## src/rtl/ripple_count_sampler.sv

```systemverilog
// Samples an asynchronous ripple-counter output into the clk domain. It accepts only settled codes,
// extends the count across wraps, flags illegal jumps and compares the result against a threshold.
module ripple_count_sampler #(
    parameter int WIDTH         = 4,
    parameter int EXT_WIDTH     = 8,
    parameter int STABLE_CYCLES = 2
) (
    input  logic                       clk,
    input  logic                       reset,
    input  logic [WIDTH-1:0]           count_in,
    input  logic [WIDTH+EXT_WIDTH-1:0] threshold,
    input  logic                       clear,
    output logic [WIDTH+EXT_WIDTH-1:0] count_out,
    output logic                       count_valid,
    output logic                       wrap,
    output logic                       match,
    output logic                       error
);

    localparam logic [2:0] STAB_MAX = 3'(STABLE_CYCLES);

    logic [WIDTH-1:0]     sync1_r;
    logic [WIDTH-1:0]     sync2_r;
    logic [WIDTH-1:0]     candidate_r;
    logic [2:0]           stab_cnt_r;
    logic [WIDTH-1:0]     last_r;
    logic [EXT_WIDTH-1:0] ext_r;
    logic                 primed_r;
    logic                 count_valid_r;
    logic                 wrap_r;
    logic                 match_r;
    logic                 error_r;

    logic                 stable_s;
    logic                 accept_s;
    logic                 wrap_s;
    logic                 jump_s;
    logic [EXT_WIDTH-1:0] ext_nxt_s;
    logic                 error_nxt_s;

    function automatic logic [WIDTH-1:0] next_code(input logic [WIDTH-1:0] code);
        return code + {{(WIDTH-1){1'b0}}, 1'b1};
    endfunction

    // Accept decision and the resulting extension and error updates
    always_comb begin
        stable_s    = 1'b0;
        accept_s    = 1'b0;
        wrap_s      = 1'b0;
        jump_s      = 1'b0;
        ext_nxt_s   = ext_r;
        error_nxt_s = error_r;
        // sync2 must still agree with the candidate, so a code that moves on as it matures is rejected
        stable_s = (stab_cnt_r == STAB_MAX) && (sync2_r == candidate_r);
        accept_s = stable_s && (!primed_r || (candidate_r != last_r));
        if (accept_s && primed_r) begin
            wrap_s = (candidate_r < last_r);
            jump_s = (candidate_r != next_code(last_r));
        end else begin
            wrap_s = 1'b0;
            jump_s = 1'b0;
        end
        if (clear) begin
            ext_nxt_s   = {EXT_WIDTH{1'b0}};
            error_nxt_s = 1'b0;
        end else if (wrap_s) begin
            ext_nxt_s   = ext_r + {{(EXT_WIDTH-1){1'b0}}, 1'b1};
            error_nxt_s = error_r | jump_s;
        end else begin
            ext_nxt_s   = ext_r;
            error_nxt_s = error_r | jump_s;
        end
    end

    // Synchronizer, stability filter, accepted state and output registers
    always_ff @(posedge clk) begin
        if (reset) begin
            sync1_r       <= {WIDTH{1'b0}};
            sync2_r       <= {WIDTH{1'b0}};
            candidate_r   <= {WIDTH{1'b0}};
            stab_cnt_r    <= 3'd0;
            last_r        <= {WIDTH{1'b0}};
            ext_r         <= {EXT_WIDTH{1'b0}};
            primed_r      <= 1'b0;
            count_valid_r <= 1'b0;
            wrap_r        <= 1'b0;
            match_r       <= 1'b0;
            error_r       <= 1'b0;
        end else begin
            sync1_r <= count_in;
            sync2_r <= sync1_r;
            if (sync2_r != candidate_r) begin
                candidate_r <= sync2_r;
                stab_cnt_r  <= 3'd1;
            end else if (stab_cnt_r != STAB_MAX) begin
                stab_cnt_r  <= stab_cnt_r + 3'd1;
            end else begin
                stab_cnt_r  <= stab_cnt_r;
            end
            if (accept_s) begin
                last_r   <= candidate_r;
                primed_r <= 1'b1;
            end else begin
                last_r   <= last_r;
                primed_r <= primed_r;
            end
            ext_r         <= ext_nxt_s;
            error_r       <= error_nxt_s;
            count_valid_r <= accept_s;
            wrap_r        <= wrap_s;
            // Compares the count_out currently presented, so match trails count_valid by one cycle
            match_r       <= ({ext_r, last_r} >= threshold);
        end
    end

    assign count_out   = {ext_r, last_r};
    assign count_valid = count_valid_r;
    assign wrap        = wrap_r;
    assign match       = match_r;
    assign error       = error_r;

endmodule

```

## config.mk

```make
export PLATFORM = ihp-sg13g2
export DESIGN_NAME = ripple_count_sampler
export DESIGN_NICKNAME = d
export VERILOG_FILES = /design/src/rtl/ripple_count_sampler.sv
export SDC_FILE = /design/constraint.sdc
export NUM_CORES = 1
export LEC_CHECK = 0
export ABC_AREA = 1
export BUFFER_PORTS_ARGS = -buffer_cell sg13g2_buf_2
export CORE_UTILIZATION = 55
export DETAILED_ROUTE_END_ITERATION = 10
export PLACE_DENSITY_LB_ADDON = 0.12
export RECOVER_POWER = 100
export SKIP_LAST_GASP = 1
export SYNTH_ARGS = -nofsm -noshare
export SYNTH_HDL_FRONTEND = slang
export SYNTH_SLANG_ARGS = --single-unit
export TNS_END_PERCENT = 1
```

## constraint.sdc

```tcl
create_clock -name clk -period 4 [get_ports clk]
set_clock_uncertainty 0.15 [all_clocks]
set_input_delay 0.4 -clock clk [delete_from_list [all_inputs] [get_ports clk]]
set_output_delay 0.4 -clock clk [all_outputs]
set_load 0.01 [all_outputs]
```

**Word level (Yosys, flattened, before mapping)**

Index checks and enable logic that the tools add are counted.

- Register bits after elaboration: 32
- Input port bits: 19
- Word-level logic and storage cells: 36

- Reductions and logical operators: 8
- Bitwise operators: 1
- Equal/unequal tests: 6
- $add $sub $neg: 3
- Multiplexer cells: 4
- $lt $le $gt $ge: 2

Operators with widths:

| operator | number |
|---|---|
| $ge 12x12->1 | 1 |
| $ne 4x4->1 | 3 |
| $add 8x1->8 const B | 1 |
| $add 4x1->4 const B | 1 |
| $eq 4x4->1 | 1 |
| $lt 4x4->1 | 1 |
| $mux 1 | 4 |
| $reduce_or 2->1 | 2 |
| $add 3x1->3 const B | 1 |
| $eq 3x2->1 const B | 1 |
| $logic_and 1x1->1 | 3 |
| $ne 3x2->1 const B | 1 |
| $reduce_bool 2->1 | 1 |
| $logic_not 1->1 | 1 |
| $logic_or 1x1->1 | 1 |
| $or 1x1->1 | 1 |

**Longest topological paths before layout**

Gate-level depths: netlist of the first run.

- Depth in word-level cells: 6
- Depth in mapped cells: 13
- Mapped depth without buffers: 13

**Worst setup path after synthesis of the first run**

OpenSTA, ideal clock, no wires.

- Path kind: register to register
- From: reg candidate_r[0]
- To: reg ext_r[5]
- Cell stages (with the launch flop): 12
- Slack: 2.630 ns
- Required time: 3.732 ns
- Arrival time: 1.102 ns
- Library setup time: 0.118 ns
- Cell sequence: dfrbpq_1 > xnor2_1 > nand2_1 > nor2_2 > and2_2 > nand2_2 > nor2_2 > nand2_2 > nor2_2 > nand3_1 > nand2_1 > nor2_1

- Longest elaborated chain between the ends: 5
- Elaborated cells between the ends (all ways): 8
- Classes of those cells: order compare (1); eq/ne (2); mux (1); reduce/logical (4)

Ends and longest elaborated chain:

| what | RTL line | RTL |
|---|---|---|
| start, declared | 24 | `logic [WIDTH-1:0] candidate_r;` |
| start signal, assigned | 80 | `candidate_r <= {WIDTH{1'b0}};` |
| start signal, assigned | 93 | `candidate_r <= sync2_r;` |
| $eq 4x4->1 / $ne 4x4->1 (equally long branches) | 54, 55 |  |
| $logic_and 1x1->1 / $logic_or 1x1->1 (equally long branches) | 54, 55 |  |
| $logic_and 1x1->1 | 55 | `accept_s = stable_s && (!primed_r \|\| (candidate_r != last_r));` |
| $logic_and 1x1->1 | 56 | `if (accept_s && primed_r) begin` |
| $mux 1 * | 56 |  |
| end signal, assigned | 83 | `ext_r <= {EXT_WIDTH{1'b0}};` |
| end signal, assigned | 107 | `ext_r <= ext_nxt_s;` |
| end, declared | 27 | `logic [EXT_WIDTH-1:0] ext_r;` |

Mark *: on every way between the ends. The rest lies on a longest branch, timed or not.
A chain may end at the register's enable or synchronous reset.

**Worst setup path after layout of the first run**

Same ends and word-level chain as after synthesis.

==> impl_metrics.yaml, run 1 <==
placed_design:
  numPortBuffers: 34
  pre_cts_slack_ns: 2.43
  gp_congestion: 0.483
  post-dp-hpwl_um: 3980
  dp_cells: 267
die:
  placeableCoreArea_mm2: 0.00524
  dieArea_mm2: 0.0118
  die_h_um: 109
  rows: 19
  tapCellCount: 0
  die_w_um: 109
  start_util_pct: 56.9
  ioPinCount: 35
layout:
  seqCellArea_mm2: 0.00157
  diodes: 0
  fin_cells: 276
  drive_above_1_share_pct: 10.1
  syn_to_final_growth_pct: 20.9
  nFillCells: 296
  multi_input_area_mm2: 0.00121
  postLayoutCoreUtil_pct: 68.8
  fin_nets: 297
route:
  drt_wl_total_um: 4960
  drcViolationCount: 0
  ant_nets: 0
  wire_per_inst_um: 18.0
  post_drt_via_cell_ratio: 4.94
  drt_iter0_drc: 54
  via_count: 1363
  firstDrtPassIters: 4
synthesis:
  synth_commonest_cells: "dfrbpq_1, inv_1, nor2_1, nand2_1"
  synth.yosys.seq_area_share_pct: 52.6
  yosysTopAreaCell: "dfrbpq_1"
  synth_area_leaders: "dfrbpq_1, nor2_1, nand2_1"
  syn_area_per_cell_um2: 14.9
  synth_cell_types: 24
  synthCells: 200
  synth_flop_cell: "dfrbpq_1"
  synth_warnings: 1
  synth_most_common_cell: "dfrbpq_1"
  synth.top_cell.area_share_pct: 52.6
  synth_area_mm2: 0.00298
  ys_ff_latch: 32
worst_setup_path:
  path_max_fanout: 8
  arrival_ns: 1.66
  endpoint_kind: "flop"
  r2r-end: "ext_r[5]"
  r2r_cells: 12
  worstPathRequired_ns: 3.95
  worstSetupStartpoint: "candidate_r[0]"
  rrSetupSlack_ns: 2.30
  start_kind: "flop"
  crit_type: "flop to flop"
  endpoint: "ext_r[5]"
  worst_r2r_startpoint: "candidate_r[0]"
clocking:
  cts_setup_buffers: 0
  cts-resized-gates: 0
  htree_levels: 3
  cts_tree: "done"
  clock_latency_ns: 0.22
  cts-buffers-inserted: 9
  root_buffer: "buf_4"
  clock_path_buffers: 2
  postCtsHoldBufs: 0
  clk_pin_slew_worst_paths_ns: 0.04
  cts_sinks: 32
run:
  maxCapViolations: 0
power_and_ir_drop:
  power_leakage_nw: 110
  power_density_mw_per_mm2: 177
  peakVddDrop_v: 0.00174
  power_mw: 0.638
timing:
  period_share_pct: 42.6
  drv_fanout: 0
  slew_violations: 0
  slew_headroom_pct: 93.0
  rsz0062_at_grt: "false"
  max_freq_mhz: 587
  fin_crit_ns: 1.70
  setup_slack_ns: 2.30
  hold_violations: 0
  fin_setup_tns_ns: 0
  worst_pin_slew_ns: 0.175
  finalSetupViolations: 0
outcome:
  status: "finished, final reports clean"
global_route:
  antenna_found_initial: 0
  grt_pass1_vias: 1433
  grt_max_degree: 9
  globalRouteTotalUtil_pct: 6.44
  overflow: 0
  grt_first_pass_wirelength_um: 8400
min_path:
  hold_class: "flop to flop"
[kinds of logic after synthesis]
group / after synthesis / synth area share, %
AND/OR/NAND/NOR: 98 / 27.7
flip-flops: 32 / 52.6
XOR/XNOR: 10 / 4.87
AO/OA/AOI/OAI: 28 / 8.82
buffers and inverters: 31 / 5.78
other: 1 / 0.243
[registers in the layout, indices dropped and copies added (netlist names)]
name and count:
wrap 1, sync2_r 4, last_r 4, match 1, count_valid 1, primed_r 1
sync1_r 4, error 1, stab_cnt_r 3, ext_r 8, candidate_r 4
[per-layer routing]
metal   vias up  track usage (%)  routed length (µm)
Metal1      781                -                   -
Metal2      559             16.9                2700
Metal3       23             9.46                2090
Metal4        0            0.445                 162
Metal5        -                0                   0
[report_power, final]
group          total, mW  internal, mW  switching, mW
Combinational     0.0369        0.0164         0.0205
Clock              0.154        0.0821         0.0723
Sequential         0.447         0.443        0.00421
[critical path, cell delays in order, from the launching register on]
cell and delay (ns):
dfrbpq_1 0.24, xnor2_1 0.11, nand2_1 0.06, nor2_1 0.12, and2_1 0.16, nand2_1 0.07
nor2_1 0.11, nand2_2 0.07, buf_1 0.16, nor2_1 0.14, nand3_1 0.10, nand2_1 0.05
nor2_1 0.03
[cells in the final DEF (no fill, tap or decap), types with 2 or more instances in the layout]
cell type   n
a21oi_1    16
a22oi_1     2
and2_1      3
buf_1      21
buf_2      17
buf_4       9
dfrbpq_1   32
inv_1      29
nand2_1    27
nand2b_1    2
nand3_1     3
nor2_1     30
nor2b_1    16
nor3_1     12
o21ai_1     9
tiehi      32
xnor2_1     6
xor2_1      4
[worst min path at each step]
stage                     slack, ns          to  depth (start not counted)  startpoint
after detailed placement       0.10  sync2_r[0]                          1  sync1_r[0]
final                          0.11  sync2_r[1]                          1  sync1_r[1]
after global placement          0.1  sync2_r[1]                          1  sync1_r[1]
after floorplan                 0.1  sync2_r[0]                          1  sync1_r[0]
after CTS                      0.11  sync2_r[0]                          1  sync1_r[0]
after global routing           0.12  sync2_r[0]                          1  sync1_r[0]
[stage by stage]
step	area [µm²]	hold slack, ns
after floorplan	3210	0.0964
after global placement	3530	0.0979
after detailed placement	3530	0.102
after CTS	3660	0.112
after global routing	3610	0.117
final	3610	0.110
[final cells by class]
type	instances	area share, %
tie	32	6.44
timing repair buffer	38	8.51
multi-input combinational	136	33.6
sequential	32	43.5
clock buffer	9	3.62
inverter	29	4.38
(Power assumes the default switching activity.)
==> run 2: changes to the inputs <==
clock period = 1.8 ns   (was 4 ns; I/O delays follow)
==> impl_metrics.yaml, run 2 (same netlist as run 1, synthesis figures left out) <==
outcome:
  status: "finished, final reports clean"
global_route:
  top_usage_layer: "Metal2"
  use_metal4_pct: 0
  overflow: 0
  antenna_found_initial: 0
  globalRouteTotalUtil_pct: 6.13
  grt_use_metal3_pct: 9.64
  grt_pass1_vias: 1434
  grtUsagemetal2_pct: 15.7
  grt_first_pass_wirelength_um: 8090
  grt_max_degree: 9
layout:
  largest_register_ffs: 8
  syn_to_final_growth_pct: 26.8
  registers.top_by_ff_count: "ext_r"
  final_cell_mix: "dfrbpq_1, tiehi, inv_1"
  diodes: 0
  postLayoutCoreUtil_pct: 72.1
  nFillCells: 255
  fin_nets: 307
  drive_above_1_share_pct: 10.8
route:
  drt_iter0_drc: 55
  post_drt_via_cell_ratio: 4.85
  firstDrtPassIters: 4
  drt_wl_total_um: 4770
  drcViolationCount: 0
  wire_per_inst_um: 16.7
  via_count: 1386
  ant_nets: 0
timing:
  finalSetupViolations: 0
  period_share_pct: 88.7
  worst_pin_slew_ns: 0.162
  max_freq_mhz: 626
  hold_violations: 0
  drv_fanout: 0
  slew_headroom_pct: 93.6
  slew_violations: 0
  fin_crit_ns: 1.60
  fin_setup_tns_ns: 0
  rsz0062_at_grt: "false"
worst_setup_path:
  crit_slowest_cell: "dfrbpq_1"
  slowest_delay_ns: 0.24
  critPathTopFamily: "simple AND/OR/NAND/NOR gates"
  worstPathRequired_ns: 1.75
  crit_chain: "xnor2_1 -> nand2_1 -> nor2_1 -> and2_1 -> nand2_2 -> nor2_2 -> nand2_2 -> buf_1 -> nor2_2 -> nand3_1 -> nand2_1 -> nor2_1"
  crit_type: "flop to flop"
  arrival_ns: 1.54
  path_buf_inv: 1
  endpoint_kind: "flop"
  path_max_fanout: 7
  start_kind: "flop"
clocking:
  clk_pin_slew_worst_paths_ns: 0.04
  htree_levels: 3
  clock_latency_ns: 0.21
  root_buffer: "buf_4"
  cts-resized-gates: 0
  cts-buffers-inserted: 9
  cts_tree: "done"
  clock_path_buffers: 2
  cts_setup_buffers: 0
  cts_sinks: 32
power_and_ir_drop:
  peakVddDrop_v: 0.00332
  power_density_mw_per_mm2: 377
  power_leakage_nw: 109
placed_design:
  post-dp-hpwl_um: 3740
  numPortBuffers: 34
  gp_congestion: 0.479
die:
  die_h_um: 109
  placeableCoreArea_mm2: 0.00524
  ioPinCount: 35
  rows: 19
  die_w_um: 109
  dieArea_mm2: 0.0118
  tapCellCount: 0
  start_util_pct: 56.9
min_path:
  hold_class: "input pin to flop"
run:
  maxCapViolations: 0
run 2: cell types whose count changed in the layout (fill, tap and decap cells not counted), sizes merged:
cell,delta
dlygate4sd3,+10
run 2: metrics by stage:
step / worst slack (ns) / area (µm²) / std cells / hold slack, ns / total power, mW
floorplan: 0.430 / 3210 / 231 / 0.0964 / 1.06
global placement: 0.344 / 3530 / 267 / 0.0979 / 1.08
detailed placement: 0.287 / 3530 / 267 / 0.0999 / 1.09
CTS: 0.272 / 3820 / 286 / 0.0659 / 1.44
global route: 0.0839 / 3780 / 286 / 0.0734 / 1.48
finish: 0.204 / 3780 / 286 / 0.0753 / 1.43
run 2: repair_timing:
| action | in CTS | in global routing |
|---|---|---|
| setup endpoints to repair | 0 | 0 |
| endpoints found under the hold margin | 6 | 0 |
| hold buffers | 10 | 0 |
run 2: tightest hold or removal path: cells and delay by family:
| kind | cells | cell delay (ns) |
|---|---|---|
| buffers and inverters | 1 | 0.06 |
| and+or+nand+nor | 1 | 0.05 |
| AOI/OAI and AO/OA | 2 | 0.12 |
run 2: area by class of cell:
class                   count  area (µm²)  share of cell area (%)
flip-flops and latches     32        1570                    41.5
multi-input cells         136        1220                    32.3
repair buffers             48         470                    12.4
tie cells                  32         232                    6.14
inverters                  29         158                    4.18
clock buffers               9         131                    3.46
run 2: power breakdown:
part	total [mW]	internal, mW	switching (mW)
logic	0.0956	0.0481	0.0475
registers	0.993	0.984	0.00917
clock network	0.337	0.182	0.155
run 2: final timing paths:
kind,endpoint,cells past startpoint,from,slack [ns]
worst min-delay path,match,4,threshold[11],0.08
worst min register to register,sync2_r[1],1,sync1_r[1],0.11
worst max register to register,ext_r[5],12,candidate_r[2],0.20
worst max-delay path,ext_r[5],12,candidate_r[2],0.20
run 2: per-layer routing:
metal | vias up | wire length, µm | part of all wire (%)
Metal5 | - | 0 | 0
Metal3 | 17 | 2180 | 46
Metal2 | 569 | 2520 | 53
Metal4 | 0 | 72 | 1.5
Metal1 | 800 | - | -
